**config.mk**
```make
export PLATFORM = ihp-sg13g2
export DESIGN_NAME = recorrido_der_izq_ctrl
export DESIGN_NICKNAME = d
export VERILOG_FILES = /design/src/rtl/recorrido_der_izq_ctrl.sv
export SDC_FILE = /design/constraint.sdc
export NUM_CORES = 1
export LEC_CHECK = 0
export BUFFER_PORTS_ARGS = -buffer_cell sg13g2_buf_2
export CELL_PAD_IN_SITES_DETAIL_PLACEMENT = 0
export CELL_PAD_IN_SITES_GLOBAL_PLACEMENT = 1
export CORE_ASPECT_RATIO = 0.8
export CORE_MARGIN = 20
export CORE_UTILIZATION = 43
export CTS_CLUSTER_DIAMETER = 50
export CTS_CLUSTER_SIZE = 7
export DETAILED_ROUTE_END_ITERATION = 10
export PLACE_DENSITY_LB_ADDON = 0.1
export SYNTH_ARGS = -nofsm -noshare
export SYNTH_HDL_FRONTEND = slang
export SYNTH_SLANG_ARGS = --single-unit
```
**constraint.sdc**
```tcl
create_clock -name clk -period 1 [get_ports clk]
set_clock_uncertainty 0.15 [all_clocks]
set_input_delay 0.05 -clock clk [delete_from_list [all_inputs] [get_ports clk]]
set_output_delay 0.05 -clock clk [all_outputs]
set_load 0.05 [all_outputs]
```
**src/rtl/recorrido_der_izq_ctrl.sv**
```systemverilog
// Bit-serial LSB->MSB unsigned comparator controller: scans one bit pair per clock.
// Result presented in DONE with valid/ack; the last differing bit scanned decides the ordering.
module recorrido_der_izq_ctrl #(
  parameter  int N  = 8,
  localparam int CW = $clog2(N)
) (
  input  logic          clk,
  input  logic          reset,
  input  logic          start,
  input  logic [N-1:0]  wordA,
  input  logic [N-1:0]  wordB,
  input  logic          ack,
  output logic          busy,
  output logic          valid,
  output logic          a_bit,
  output logic          b_bit,
  output logic [CW-1:0] bit_idx,
  output logic          gt,
  output logic          eq,
  output logic          lt
);

  typedef enum logic [1:0] {IDLE, SCAN, DONE} state_t;

  state_t        state_q, state_d;
  logic [N-1:0]  sha_q, sha_d;
  logic [N-1:0]  shb_q, shb_d;
  logic [CW-1:0] idx_q, idx_d;
  logic          gt_q, gt_d;
  logic          lt_q, lt_d;

  always_ff @(posedge clk or posedge reset) begin
    if (reset) begin
      state_q <= IDLE;
      sha_q   <= '0;
      shb_q   <= '0;
      idx_q   <= '0;
      gt_q    <= 1'b0;
      lt_q    <= 1'b0;
    end else begin
      state_q <= state_d;
      sha_q   <= sha_d;
      shb_q   <= shb_d;
      idx_q   <= idx_d;
      gt_q    <= gt_d;
      lt_q    <= lt_d;
    end
  end

  always_comb begin
    state_d = state_q;
    sha_d   = sha_q;
    shb_d   = shb_q;
    idx_d   = idx_q;
    gt_d    = gt_q;
    lt_d    = lt_q;
    case (state_q)
      IDLE: begin
        if (start) begin
          sha_d   = wordA;
          shb_d   = wordB;
          gt_d    = 1'b0;
          lt_d    = 1'b0;
          idx_d   = '0;
          state_d = SCAN;
        end
      end
      SCAN: begin
        // Later (more significant) differing bits overwrite earlier verdicts.
        if (sha_q[0] != shb_q[0]) begin
          gt_d = sha_q[0];
          lt_d = shb_q[0];
        end
        if (idx_q == CW'(N - 1)) begin
          sha_d   = '0;
          shb_d   = '0;
          idx_d   = '0;
          state_d = DONE;
        end else begin
          sha_d = sha_q >> 1;
          shb_d = shb_q >> 1;
          idx_d = idx_q + CW'(1);
        end
      end
      DONE: begin
        if (ack) state_d = IDLE;
      end
      default: state_d = IDLE;
    endcase
  end

  assign busy    = (state_q == SCAN);
  assign valid   = (state_q == DONE);
  assign a_bit   = sha_q[0];
  assign b_bit   = shb_q[0];
  assign bit_idx = idx_q;
  assign gt      = valid & gt_q;
  assign lt      = valid & lt_q;
  assign eq      = valid & ~gt_q & ~lt_q;

endmodule
```
**ihp-sg13g2_excerpts/config.mk**
```make
# Some lines of ihp-sg13g2/config.mk
# A value set with ?= is a default, which the design's own settings replace.
export DONT_USE_CELLS += \
sg13g2_lgcp_1 \
sg13g2_sighold \
sg13g2_slgcp_1 \
sg13g2_dfrbp_2
export IO_PLACER_V ?= Metal2
export IO_PLACER_H ?= Metal3
export CORE_MARGIN ?= 17.5
export PLACE_DENSITY ?= 0.65
export MIN_ROUTING_LAYER    ?= Metal2
export MAX_ROUTING_LAYER    ?= Metal5
```
**ihp-sg13g2_excerpts/tech.lef**
```lef
# Some lines of ihp-sg13g2/lef/sg13g2_tech.lef
LAYER Metal2
  TYPE ROUTING ;
  DIRECTION VERTICAL ;
  PITCH 0.48 ;
  WIDTH 0.20 ;
END Metal2
LAYER Metal3
  TYPE ROUTING ;
  DIRECTION HORIZONTAL ;
  PITCH 0.42 ;
  WIDTH 0.20 ;
END Metal3
LAYER Metal4
  TYPE ROUTING ;
  DIRECTION VERTICAL ;
  PITCH 0.48 ;
  WIDTH 0.20 ;
END Metal4
LAYER Metal5
  TYPE ROUTING ;
  DIRECTION HORIZONTAL ;
  PITCH 0.42 ;
  WIDTH 0.20 ;
END Metal5
# Some lines of ihp-sg13g2/lef/sg13g2_stdcell.lef
SITE CoreSite
  CLASS CORE ;
  SIZE 0.48 BY 3.78 ;
END CoreSite
```
**ihp-sg13g2_excerpts/setRC.tcl**
```tcl
# Some lines of ihp-sg13g2/setRC.tcl
# Resistance in kohm and capacitance in pF, per um of wire. Final timing uses extracted values instead.
set_layer_rc -layer Metal2 -resistance 2.53519E-03 -capacitance 1.69121E-04
set_layer_rc -layer Metal3 -resistance 1.54329E-03 -capacitance 1.82832E-04
set_layer_rc -layer Metal4 -resistance 6.31424E-04 -capacitance 1.66454E-04
set_layer_rc -layer Metal5 -resistance 6.84051E-04 -capacitance 8.57431E-05
set_wire_rc -signal -resistance 2.07259E-03 -capacitance 1.73072E-04
set_wire_rc -clock -resistance 2.48603E-03 -capacitance 1.44812E-04
```
**ihp-sg13g2_excerpts/cells.lib**
```liberty
/* Excerpt of the cell library that the flow read, with its values unchanged. Cells: for some kinds
   of gate, the type with the most instances after synthesis of the first run. Some cells of the
   worst setup path after layout of the first run are included. Delay tables are given for some arcs
   of that path. Further tables are examples, with their first few index points only. Other cells,
   attributes and tables are omitted. */
/* ihp-sg13g2/lib/sg13g2_stdcell_typ_1p20V_25C.lib */
library (sg13g2_stdcell_typ_1p20V_25C) {
  delay_model : table_lookup;
  capacitive_load_unit (1,pf);
  leakage_power_unit : "1pW";
  time_unit : "1ns";
  voltage_unit : "1V";
  nom_temperature : 25;
  nom_voltage : 1.2;
  operating_conditions (sg13g2_stdcell_typ_1p20V_25C) {
    process : 1;
    temperature : 25;
    voltage : 1.2;
  }
  lu_table_template (TIMING_DELAY_7x7ds1) {
    variable_1 : input_net_transition;
    variable_2 : total_output_net_capacitance;
  }
  power_lut_template (passive_POWER_7x1ds1) {
    variable_1 : input_transition_time;
  }
  cell (sg13g2_buf_8) {
    area : 23.5872;
    cell_leakage_power : 692.69;
    pin (X) {
      direction : "output";
      function : "A";
      max_capacitance : 2.4;
      timing () {
        related_pin : "A";
        timing_sense : positive_unate;
        timing_type : combinational;
        cell_rise (TIMING_DELAY_7x7ds1) {
          index_1 ("0.0186, 0.0966, 0.174, 0.3294, 0.6408, 1.263, 2.5074");
          index_2 ("0.001, 0.1872, 0.312, 0.5184, 0.864, 1.44, 2.4");
          values ( \
            "0.0558704, 0.128711, 0.172578, 0.244419, 0.365035, 0.565099, 0.898737", \
            "0.0936785, 0.167695, 0.211413, 0.283443, 0.403843, 0.604508, 0.938082", \
            "0.118276, 0.194256, 0.23788, 0.309986, 0.430223, 0.630608, 0.964049", \
            "0.153844, 0.234287, 0.277558, 0.348997, 0.468887, 0.668695, 1.00243", \
            "0.202884, 0.292883, 0.335451, 0.406911, 0.526009, 0.725633, 1.05896", \
            "0.269509, 0.377137, 0.419155, 0.489546, 0.608051, 0.806617, 1.13888", \
            "0.359444, 0.487487, 0.536873, 0.606497, 0.725066, 0.923544, 1.25452" \
          );
        }
      }
    }
    pin (A) {
      direction : "input";
      capacitance : 0.00856578;
    }
  }
  cell (sg13g2_dfrbpq_1) {
    area : 48.9888;
    cell_leakage_power : 510.516;
    pin (Q) {
      direction : "output";
      function : "IQ";
      max_capacitance : 0.3;
    }
    pin (CLK) {
      direction : "input";
      capacitance : 0.00276968;
      internal_power () {
        rise_power (passive_POWER_7x1ds1) {
          index_1 ("0.0186, 0.0966, 0.174");
          values ( \
            "0.0110468, 0.0106605, 0.0106869" \
          );
        }
      }
    }
    pin (D) {
      direction : "input";
      capacitance : 0.00141962;
    }
    pin (RESET_B) {
      direction : "input";
      capacitance : 0.00508666;
    }
    ff (IQ,IQN) {
      clear : "RESET_B'";
      clocked_on : "CLK";
      next_state : "D";
    }
  }
  cell (sg13g2_nand3_1) {
    area : 9.072;
    cell_leakage_power : 87.1848;
    pin (Y) {
      direction : "output";
      function : "!(A*B*C)";
      max_capacitance : 0.3;
    }
    pin (A) {
      direction : "input";
      capacitance : 0.00287977;
    }
    pin (B) {
      direction : "input";
      capacitance : 0.00300949;
    }
    pin (C) {
      direction : "input";
      capacitance : 0.00297917;
    }
  }
  cell (sg13g2_nor4_2) {
    area : 21.7728;
    pin (Y) {
      direction : "output";
      function : "!(A+B+C+D)";
      max_capacitance : 0.6;
      timing () {
        related_pin : "A";
        timing_sense : negative_unate;
        timing_type : combinational;
        cell_rise (TIMING_DELAY_7x7ds1) {
          index_1 ("0.0186, 0.0966, 0.174, 0.3294, 0.6408, 1.263, 2.5074");
          index_2 ("0.001, 0.0468, 0.078, 0.1296, 0.216, 0.36, 0.6");
          values ( \
            "0.111204, 0.386114, 0.570494, 0.875226, 1.38517, 2.23498, 3.65122", \
            "0.13666, 0.41212, 0.597162, 0.9026, 1.41326, 2.26325, 3.67965", \
            "0.153314, 0.431654, 0.616906, 0.92241, 1.43355, 2.28362, 3.69974", \
            "0.175937, 0.465974, 0.651832, 0.95763, 1.47227, 2.31937, 3.73643", \
            "0.202236, 0.523651, 0.715443, 1.02435, 1.53574, 2.3867, 3.80406", \
            "0.226634, 0.61119, 0.819002, 1.14323, 1.66535, 2.51877, 3.93516", \
            "0.251214, 0.738489, 0.981652, 1.3404, 1.89618, 2.77534, 4.20275" \
          );
        }
      }
    }
    pin (A) {
      direction : "input";
      capacitance : 0.00575888;
    }
    pin (B) {
      direction : "input";
      capacitance : 0.00571716;
    }
    pin (C) {
      direction : "input";
      capacitance : 0.00567206;
    }
    pin (D) {
      direction : "input";
      capacitance : 0.00553397;
    }
  }
  cell (sg13g2_o21ai_1) {
    area : 9.072;
    cell_leakage_power : 126.64;
    pin (Y) {
      direction : "output";
      function : "!((A1+A2)*B1)";
      max_capacitance : 0.3;
    }
    pin (A1) {
      direction : "input";
      capacitance : 0.00337155;
    }
    pin (A2) {
      direction : "input";
      capacitance : 0.0033406;
    }
    pin (B1) {
      direction : "input";
      capacitance : 0.00320963;
    }
  }
}
```
# Yosys cells after proc, flatten, opt, wreduce, memory -nomap -nowiden
# Cells that the tools add are included.
[op_classes]
add_sub_neg = 1
mul = 0
div_mod_pow = 0
order_cmp = 0
n_eq_ne = 8
n_shift = 0
muxes = 18
bitwise_logic = 6
reduce_logical = 5
[op_table]
columns = ["operator", "count"]
rows = [
  ["$pmux W8 S2", 2],
  ["$mux W8", 2],
  ["$mux W7", 2],
  ["$mux W2", 3],
  ["$mux W3", 2],
  ["$pmux W2 S3", 1],
  ["$pmux W3 S2", 1],
  ["$reduce_and A3 Y1", 2],
  ["$and A1 B1 Y1", 4],
  ["$ne A2 B1 Y1 const B", 2],
  ["$ne A2 B2 Y1 const B", 2],
  ["$pmux W1 S2", 2],
  ["$add A3 B1 Y3 const B", 1],
  ["$eq A3 B3 Y1 const B", 1],
  ["$mux W1", 3],
  ["$eq A2 B1 Y1 const B", 1],
  ["$eq A2 B2 Y1 const B", 1],
  ["$logic_not A2 Y1", 1],
  ["$not A1 Y1", 2],
  ["$reduce_and A2 Y1", 1],
  ["$reduce_bool A2 Y1", 1],
  ["$ne A1 B1 Y1", 1],
]
[totals]
register_bits = 23
latchBits = 0
ram_bits = 0
rom_bits = 0
inputBits = 20
out_inout_bits = 10
word_cells = 44
mem_count = 0

# Logic depth before layout (Yosys ltp)
# Gate-level depths: netlist of the first run.
[logic_depth]
ltp_word = 3
ltp_mapped = 7
mapped_depth_nobuf = 5

# Worst setup path after synthesis of the first run
# OpenSTA, ideal clock, no wires.
[synth_path]
path_kind = "reg2out"
from = "reg state_q[1]"
to = "out eq"
arrival_time_ps = 1130
t_required_ps = 800
slack_ps = -330
stages_incl_launch_ff = 5
n_path_buf = 2
path_cell_list = "dfrbpq_1 > buf_8 > inv_8 > buf_1 > nor4_1"
[synth_via]
elab_chain_cells = 3
[synth_lines]
columns = ["element", "line_no", "rtl"]
rows = [
  ["from (decl)", "25", "state_t state_q, state_d;"],
  ["from (signal assigned)", "41", "state_q <= state_d;"],
  ["$eq A2 B2 Y1", "93", "assign valid = (state_q == DONE);"],
  ["$and A1 B1 Y1 (2 in series)", "99", "assign eq = valid & ~gt_q & ~lt_q;"],
  ["to (decl)", "19", "output logic eq,"],
]
# No other way between the ends.

# Worst setup path in the final report of the first run
[layout_path]
from = "reg state_q[0]"
to = "out eq"
# The elaborated chain is that of the path after synthesis.

# Cells and area after synthesis of the first run, for the excerpt's cell types
[synth_cell_usage]
columns = ["lib_cell", "count", "area_um2"]
rows = [
  ["nand3_1", 29, 263.1],
  ["o21ai_1", 25, 226.8],
  ["dfrbpq_1", 23, 1126.7],
  ["buf_8", 6, 141.5],
  ["types not in the excerpt (21)", 55, 575.1],
  ["all cells", 138, 2333.2],
]

# Cell delays on the worst setup path of the routed design of the first run
# Loads are pin plus wire capacitance. Wire resistance can move a delay away from a plain table lookup.
[layout_launch]
path_kind = "reg2out"
launch_clk_at_ns = 0.1936
[layout_path_arcs]
columns = ["lib_cell", "arc", "edge_in_out", "input_wire_delay_ns", "input_transition_ns", "fanout", "load_cap_pF", "arc_delay_ns"]
rows = [
  ["dfrbpq_2", "CLK->Q", "rise->fall", 0.0000, 0.0453, 4, 0.0242, 0.2111],
  ["buf_8", "A->X", "fall->fall", 0.0002, 0.0495, 5, 0.0277, 0.0871],
  ["nor4_2", "A->Y", "fall->rise", 0.0005, 0.0263, 1, 0.0099, 0.1670],
  ["buf_8", "A->X", "rise->rise", 0.0001, 0.1438, 1, 0.0529, 0.1293],
]
[layout_capture]
arrival_time_ns = 0.7897
t_required_ns = 0.8000
slack_ns = 0.0103

==> out/metrics.yaml, run 1 <==
global_routing:
  antenna_found_initial: 0
  grt_pass1_vias: 1381
  grt_start_max_net_pins: 9
  grt_util_all_layers_pct: 5.74
  grt_pass1_wl_um: 8070
  grt-ovfl-total: 0
finish:
  syn2layout_area_growth_pct: 36.9
  final_cells: 215
  design_area_um2: 3200
  fillers: 250
  regArea_um2: 1140
  drive_gt1_share_pct: 30.2
  multi_input_area_um2: 940
  final_cell_mix: "31 x buf_2, 29 x nand3_1, 25 x o21ai_1"
  insertedDiodeCount: 0
  layout.cells.most_common: "buf_2"
  layout.nets: 234
cts:
  cts.path.max_buffers: 2
  cts_buffers: 5
  cts-root-buf: "buf_4"
  cts_tree: "done"
  path_clk_slew_ns: 0.05
  cts.sinks: 23
  clock_latency_ns: 0.20
  htree_levels: 2
synth:
  yosys_warnings: 1
  synth.net_count: 158
  syn_area_um2: 2330
  synth.distinct_cells: 25
  syn_inst: 138
  syn_avg_cell_area_um2: 16.9
  synth_seq_cells: 23
  ys_seq_area_share_pct: 48.3
critical_path:
  worst_r2r_path_depth: 5
  rrSetupSlack_ns: 0.05
  worstPathArrival_ns: 0.79
  crit_type: "flip-flop to output port"
  crit_start: "state_q[0]"
  endpoint_kind: "output port"
  rr_endpoint: "shb_q[5]"
  required_ns: 0.80
  r2r_start: "state_q[0]"
  crit_path_start_kind: "flip-flop"
  crit_fanout: 5
pwr:
  leakagePower_nw: 137
  ir_drop_uv: 8880
  power_per_cell_area_nw_per_um2: 1160
timing:
  layout_setup_ws_ns: 0.0103
  fmax_mhz: 1010
  setup_viol: 0
  hold_viol: 0
  maxSlewHeadroom_pct: 92.3
  maxSlewViolCount: 0
  drv_fanout: 0
  rsz0062_at_grt: "yes"
  fin_crit_ns: 0.990
  hold_slack_ns: 0.0153
  worstMarginPinSlew_ns: 0.194
  min_period_over_period_pct: 99.0
placed_design:
  place_inst: 183
  dp_slack_ns: 0.0275
  io_buffers: 29
  hpwl_um: 3720
  placed_area_um2: 2670
  gp_congestion: 0.502
die:
  tap-cell-count: 0
  io_pins: 30
  start_util_pct: 47.0
  die_w_um: 122
  fp.dieArea_um2: 13000
  core_um2: 4960
  fp-row-count: 16
  die_y_um: 106
routing:
  avgViaCountPerCell: 5.94
  post_drt_wl_per_cell_um: 23.7
  drt_wl_total_um: 5090
  ant_nets: 0
  first_pass_iters: 4
  vias: 1277
  drtIter0Drc: 43
  drc: 0
hold_path:
  hold_end: "sha_q[5]"
  hp-start: "start"
  min_path_cells: 3
  hold_path_class: "primary input to flip-flop"
run:
  maxCapViolations: 0
run_status:
  status: "finished, final reports clean"
-- through the flow --
| step | util, % | total power, mW | TNS (ns) |
|---|---|---|---|
| floorplan | - | 2.82 | -0.0484 |
| finish | 64.4 | 3.70 | 0 |
| CTS | 63.0 | 3.64 | 0 |
| detailed placement | 53.7 | 3.13 | 0 |
| global route | 64.4 | 3.90 | -0.119 |
| global placement | 53.7 | 3.11 | 0 |
-- synthesized netlist by cell type --
library cell	instances	area (um^2)
inv_8	1	18.1
or2_2	1	10.9
inv_4	1	10.9
buf_8	6	142
a21oi_1	4	36.3
a22oi_1	2	21.7
nor2b_1	4	36.3
dfrbpq_1	23	1130
or2_1	1	9.07
mux2_2	1	20.0
o21ai_1	25	227
nor4_1	1	10.9
buf_1	2	14.5
nor2_2	1	10.9
nand2b_1	2	18.1
and2_1	4	36.3
buf_4	2	29.0
inv_1	4	21.8
nand3_1	29	263
nand2_2	1	10.9
nand4_1	15	163
inv_2	1	7.26
buf_16	1	45.4
nor2_1	3	21.8
nand2_1	3	21.8
-- area by class of cell --
class | count | area share (%)
Sequential cell | 23 | 35.5
Multi-Input combinational cell | 97 | 29.4
Clock inverter | 1 | 0.170
Timing Repair Buffer | 80 | 30.3
Inverter | 7 | 1.82
Clock buffer | 7 | 2.73
-- flip-flops by register name, indices dropped and copies added (netlist names) --
register,flops
lt_q,1
bit_idx,3
sha_q,8
gt_q,1
state_q,2
shb_q,8
-- cell families after synthesis --
group,share of synthesized area (%)
multiplexers,0.855
buffers and inverters,12.4
AO/OA/AOI/OAI,12.2
AND/OR/NAND/NOR,26.3
flip-flops,48.3
-- how the worst max path moves through the flow --
stage                          end  slack [ns]  depth (start not counted)
after floorplan                 eq       -0.05                          4
after global placement    sha_q[3]        0.06                          4
after detailed placement  sha_q[2]        0.03                          4
after global routing            eq       -0.04                          3
final                           eq        0.01                          3
after CTS                       eq       0.005                          3
-- worst max-delay path, stage by stage, from the launching register on --
cell and delay, ns:
dfrbpq_2 0.21, buf_8 0.09, nor4_2 0.17, buf_8 0.13
-- per-layer routing --
layer | share of wire [%] | up-vias | track usage, % | wire length (um)
Metal3 | 46 | 21 | 9.72 | 2350
Metal2 | 51 | 586 | 13.2 | 2590
Metal4 | 2.9 | 0 | 0.443 | 150
Metal1 | - | 670 | - | -
Metal5 | 0 | - | 0 | 0
-- where the power goes --
part | internal (mW) | switching (mW) | total (mW)
clock | 0.210 | 0.210 | 0.420
sequential | 1.73 | 0.187 | 1.92
combinational | 0.629 | 0.731 | 1.36
total | 2.57 | 1.13 | 3.70
-- what timing repair did --
item | CTS | global route
gates cloned | 0 | 0
endpoints found under the hold margin | 17 | 0
pin swaps | 0 | 3
resized for setup | 9 | 11
hold buffers | 18 | 0
setup endpoints to repair | 5 | 18
setup buffers | 4 | 2
Power figures use the tool's default switching activity.
==> run 2: changes to the inputs <==
--- a/config.mk
+++ b/config.mk
@@ -9,12 +9,12 @@
 export CELL_PAD_IN_SITES_DETAIL_PLACEMENT = 0
 export CELL_PAD_IN_SITES_GLOBAL_PLACEMENT = 1
 export CORE_ASPECT_RATIO = 0.8
-export CORE_MARGIN = 20
 export CORE_UTILIZATION = 43
 export CTS_CLUSTER_DIAMETER = 50
 export CTS_CLUSTER_SIZE = 7
 export DETAILED_ROUTE_END_ITERATION = 10
 export PLACE_DENSITY_LB_ADDON = 0.1
+export RECOVER_POWER = 25
 export SYNTH_ARGS = -nofsm -noshare
 export SYNTH_HDL_FRONTEND = slang
 export SYNTH_SLANG_ARGS = --single-unit
==> run 2 against run 1 <==
  * The run now ends with negative hold slack, negative setup slack unresolved
  * Sequential cell count unchanged
  * Power down 0.13%
  * Count of clock-buffer cells in the layout down 2
  * Die area down 8.6%
  * First-iteration DRC count up 65%
  * Final cell count unchanged
  * Global-route usage up 0.11 points
  * Critical path depth unchanged
  * Clock power down 6.9%
  * Maximum frequency down 1.1%
  * Final area up 0.62%
  * Sequential power about the same
  * Highest routed layer unchanged
==> out/metrics.yaml, run 2 (synthesis results as in run 1) <==
cts:
  cts_tree: "done"
  cts.path.max_buffers: 2
  htree_levels: 2
  cts_buffers: 5
  cts.sinks: 23
  clock_latency_ns: 0.19
  cts-root-buf: "buf_4"
  path_clk_slew_ns: 0.05
die:
  die_y_um: 101
  fp-row-count: 17
  io_pins: 30
  core_um2: 5270
  start_util_pct: 44.2
  tap-cell-count: 0
  die_w_um: 117
  fp.dieArea_um2: 11800
timing:
  min_period_over_period_pct: 100
  rsz0062_at_grt: "yes"
  fmax_mhz: 1000
  tns_ns: -0.000458
  setup_viol: 1
  worstMarginPinSlew_ns: 0.214
  layout_setup_ws_ns: -0.000458
  drv_fanout: 0
  maxSlewViolCount: 0
  maxSlewHeadroom_pct: 91.5
  fin_crit_ns: 1.00
  hold_viol: 1
  hold_slack_ns: -0.00168
pwr:
  finalPower_mw: 3.70
  seq_power_share_pct: 51.4
  p_sw_mw: 1.11
  leakagePower_nw: 152
  p_comb_share_pct: 38.1
  swShare_pct: 30.1
  ir_drop_uv: 4860
  pwr-share-clk_pct: 10.6
  power_per_cell_area_nw_per_um2: 1150
  p_int_mw: 2.58
global_routing:
  grt_pass1_vias: 1320
  grt_util_all_layers_pct: 5.85
  grt-ovfl-total: 0
  grt_start_max_net_pins: 9
  antenna_found_initial: 0
  grt_pass1_wl_um: 7930
finish:
  drive_gt1_share_pct: 30.7
  layout.cells.most_common: "buf_2"
  insertedDiodeCount: 0
  layout.nets: 236
  final_cells: 215
  syn2layout_area_growth_pct: 37.8
  final_cell_mix: "31 x buf_2, 29 x nand3_1, 25 x o21ai_1"
  utilization_pct: 61.0
  design_area_um2: 3220
routing:
  ant_nets: 0
  first_pass_iters: 4
  drc: 0
  drtIter0Drc: 71
  avgViaCountPerCell: 5.84
  vias: 1255
  post_drt_wl_per_cell_um: 22.6
  drt_wl_total_um: 4870
placed_design:
  dp_slack_ns: 0.0288
  hpwl_um: 3710
  io_buffers: 29
  place_inst: 184
  placed_area_um2: 2640
  gp_congestion: 0.472
critical_path:
  worstSetupEndpoint: "lt"
  crit_start: "state_q[1]"
  crit_family: "simple AND/OR/NAND/NOR gates"
  worst_r2r_path_depth: 4
  crit_path_start_kind: "flip-flop"
  rrSetupSlack_ns: 0.04
  crit_path_max_incr_delay_ns: 0.23
  crit_fanout: 4
  r2r_start: "state_q[0]"
  crit_type: "flip-flop to output port"
  rr_endpoint: "state_q[1]"
  crit_buf_inv: 1
  crit_chain: "nor2b_2, and2_2, buf_8"
  endpoint_kind: "output port"
  slowest_stage: "dfrbpq_2"
  required_ns: 0.80
  cp_num_cells: 3
  worstPathArrival_ns: 0.80
run_status:
  violations: "negative hold slack, negative setup slack"
  status: "complete, but fails checks"
hold_path:
  hold_path_class: "primary input to flip-flop"
run:
  maxCapViolations: 0
run 2: worst min path at each step:
stage                     cells after the start  slack, ns    endpoint     start
after detailed placement                      3       0.09  state_q[1]       ack
after floorplan                               2       0.02  state_q[1]       ack
final                                         3     -0.002    sha_q[5]     start
after global placement                        3       0.11    sha_q[5]  wordA[5]
after CTS                                     3      0.003    sha_q[5]     start
after global routing                          2       0.01    shb_q[7]     reset
run 2: what timing repair did:
action / CTS / global route
pin swaps: 0 / 12
resized for setup: 9 / 17
setup buffers: 5 / 2
hold buffers: 18 / 0
endpoints found under the setup margin: 5 / 21
endpoints found under the hold margin: 17 / 0
run 2: metal layers:
layer / wire length [um] / up-vias / GRT usage, % / share of wire [%]
Metal4: 85 / 0 / 0 / 1.7
Metal3: 2210 / 18 / 9.52 / 45
Metal2: 2580 / 564 / 14.4 / 53
Metal5: 0 / - / 0 / 0
Metal1: - / 673 / - / -
run 2: final cells by class:
| class | count | area (um^2) |
|---|---|---|
| clock buffers | 5 | 72.6 |
| fillers | 292 | 2060 |
| flip-flops and latches | 23 | 1140 |
| repair buffers | 82 | 1010 |
| clock inverters | 1 | 5.44 |
| inverters | 7 | 58.1 |
| multi-input cells | 97 | 936 |
run 2: worst min-delay path, delay by kind of cell:
family,cells,cell delay (ns)
buffers and inverters,1,0.10
and+or+nand+nor,2,0.15
run 2: power groups by stage:
stage | clock, mW | combinational [mW] | sequential, mW
after CTS | 0.394 | 1.31 | 1.89
final | 0.391 | 1.41 | 1.90
after detailed placement | 0 | 1.20 | 1.91
after global routing | 0.431 | 1.54 | 1.92
after floorplan | 0 | 0.804 | 2.02
after global placement | 0 | 1.18 | 1.91
==> run 3: changes to the inputs <==
==> constraint.sdc (replaced) <==
create_clock -name clk -period 1 [get_ports clk]
set_clock_uncertainty 0.15 [all_clocks]
set_input_delay 0.05 -clock clk [delete_from_list [all_inputs] [get_ports clk]]
set_output_delay 0.05 -clock clk [all_outputs]
set_load 0.1 [all_outputs]
==> run 3 against run 2 <==
  * The flow still finishes with violations (negative hold slack, negative setup slack)
  * First-iteration DRC count up 20%
  * Sequential power about the same
  * Die area unchanged
  * Register-to-register slack worse by 0.07 ns
  * Via count up 5.7%
  * Critical path depth unchanged
  * Core utilization up 7.1 points
  * Maximum frequency down 6.0%
  * Sequential cell count unchanged
  * Largest power group is now combinational cells
==> out/metrics.yaml, run 3 (synthesis results as in run 1) <==
finish:
  insertedDiodeCount: 0
  utilization_pct: 68.0
  final_cells: 226
  syn2layout_area_growth_pct: 53.7
  drive_gt1_share_pct: 33.2
  layout.nets: 245
  multi_input_area_um2: 940
  regArea_um2: 1140
  final_cell_mix: "29 x nand3_1, 29 x buf_2, 25 x o21ai_1"
  fillers: 256
routing:
  metal4_length_um: 159
  first_pass_iters: 4
  vias: 1326
  drc: 0
  post_drt_wl_per_cell_um: 23.9
  wl_metal2_um: 2910
  ant_nets: 0
  drt_wl_total_um: 5400
  drtIter0Drc: 85
  wl_metal3_um: 2330
  avgViaCountPerCell: 5.87
global_routing:
  grt_pass1_vias: 1375
  grt_start_max_net_pins: 9
  antenna_found_initial: 0
  grt-ovfl-total: 0
  grt_util_all_layers_pct: 6.30
  grt_pass1_wl_um: 8500
critical_path:
  crit_fanout: 2
  crit_buf_inv: 2
  r2r_start: "state_q[1]"
  crit_family: "buffers and inverters"
  required_ns: 0.80
  rrSetupSlack_ns: -0.03
  crit_path_max_incr_delay_ns: 0.24
  slowest_stage: "nor4_2"
  crit_type: "flip-flop to output port"
  crit_path_start_kind: "flip-flop"
  endpoint_kind: "output port"
  worstPathArrival_ns: 0.86
  crit_chain: "buf_2, nor4_2, buf_16"
  crit_start: "state_q[0]"
  rr_endpoint: "sha_q[1]"
  worst_r2r_path_depth: 6
cts:
  path_clk_slew_ns: 0.05
  htree_levels: 2
  cts-root-buf: "buf_4"
  cts_buffers: 5
  cts.sinks: 23
  clock_latency_ns: 0.20
  cts_tree: "done"
  cts.path.max_buffers: 2
pwr:
  leakagePower_nw: 142
  power_per_cell_area_nw_per_um2: 1190
  ir_drop_uv: 7740
  finalPower_mw: 4.27
timing:
  maxSlewViolCount: 0
  hold_viol: 1
  rsz0062_at_grt: "yes"
  worstMarginPinSlew_ns: 0.239
  hold_slack_ns: -0.00480
  fmax_mhz: 939
  tns_ns: -0.258
  min_period_over_period_pct: 106
  drv_fanout: 0
  layout_setup_ws_ns: -0.0648
  fin_crit_ns: 1.06
  setup_viol: 8
  maxSlewHeadroom_pct: 90.5
die:
  die_w_um: 117
  io_pins: 30
  fp-row-count: 17
  core_um2: 5270
  start_util_pct: 44.2
  tap-cell-count: 0
  fp.dieArea_um2: 11800
  die_y_um: 101
hold_path:
  hp-start: "start"
  min_path_cells: 3
  hold_end: "sha_q[5]"
  hold_path_class: "primary input to flip-flop"
run_status:
  violations: "negative hold slack, negative setup slack"
  status: "complete, but fails checks"
placed_design:
  gp_congestion: 0.468
  place_inst: 183
  hpwl_um: 3740
  io_buffers: 29
run:
  maxCapViolations: 0
==> run 3: how the worst max path moves through the flow <==
stage                          end  slack [ns]  depth (start not counted)
after floorplan                 eq       -0.26                          4
after global placement    sha_q[4]        0.02                          4
after detailed placement  sha_q[6]       0.004                          4
after CTS                       eq       -0.06                          3
after global routing            eq       -0.12                          3
final                           eq       -0.06                          3
==> run 3: per-layer routing <==
| metal | GRT usage [%] | share of wire, % | vias up |
|---|---|---|---|
| Metal5 | 0 | 0 | - |
| Metal1 | - | - | 694 |
| Metal4 | 0 | 2.9 | 0 |
| Metal3 | 9.55 | 43 | 29 |
| Metal2 | 16.5 | 54 | 603 |
==> run 3: layout make-up <==
class / count / area share [%]
repair buffers: 91 / 37.9
flip-flops and latches: 23 / 31.7
multi-input cells: 97 / 26.2
clock buffers: 7 / 2.43
inverters: 7 / 1.62
clock inverters: 1 / 0.152
==> run 3: through the flow <==
step,cell area (um^2),hold slack [ns],setup slack (ns)
floorplan,2400,0.0246,-0.263
global placement,2830,0.107,0.0249
detailed placement,2830,0.105,0.00399
CTS,3330,0.00245,-0.0594
global route,3590,0.00786,-0.122
finish,3590,-0.00480,-0.0648
==> run 3: worst reg2reg max path: stages (launching register included) <==
cell	delay [ns]
dfrbpq_2	0.23
buf_2	0.10
buf_8	0.08
buf_16	0.07
buf_8	0.07
o21ai_1	0.10
nand3_1	0.10
==> run 3: power by group <==
part / internal, mW / switching, mW / total (mW)
sequential: 1.73 / 0.155 / 1.89
combinational: 0.917 / 1.04 / 1.96
clock: 0.210 / 0.215 / 0.426
==> run 3: repair_timing <==
| action | 4_1_cts | 5_1_grt |
|---|---|---|
| cloned | 0 | 0 |
| setup buffers | 10 | 6 |
| hold endpoints to repair | 18 | 0 |
| pin swaps | 3 | 29 |
| endpoints found under the setup margin | 6 | 27 |
| hold buffers | 19 | 0 |
| resized for setup | 5 | 25 |
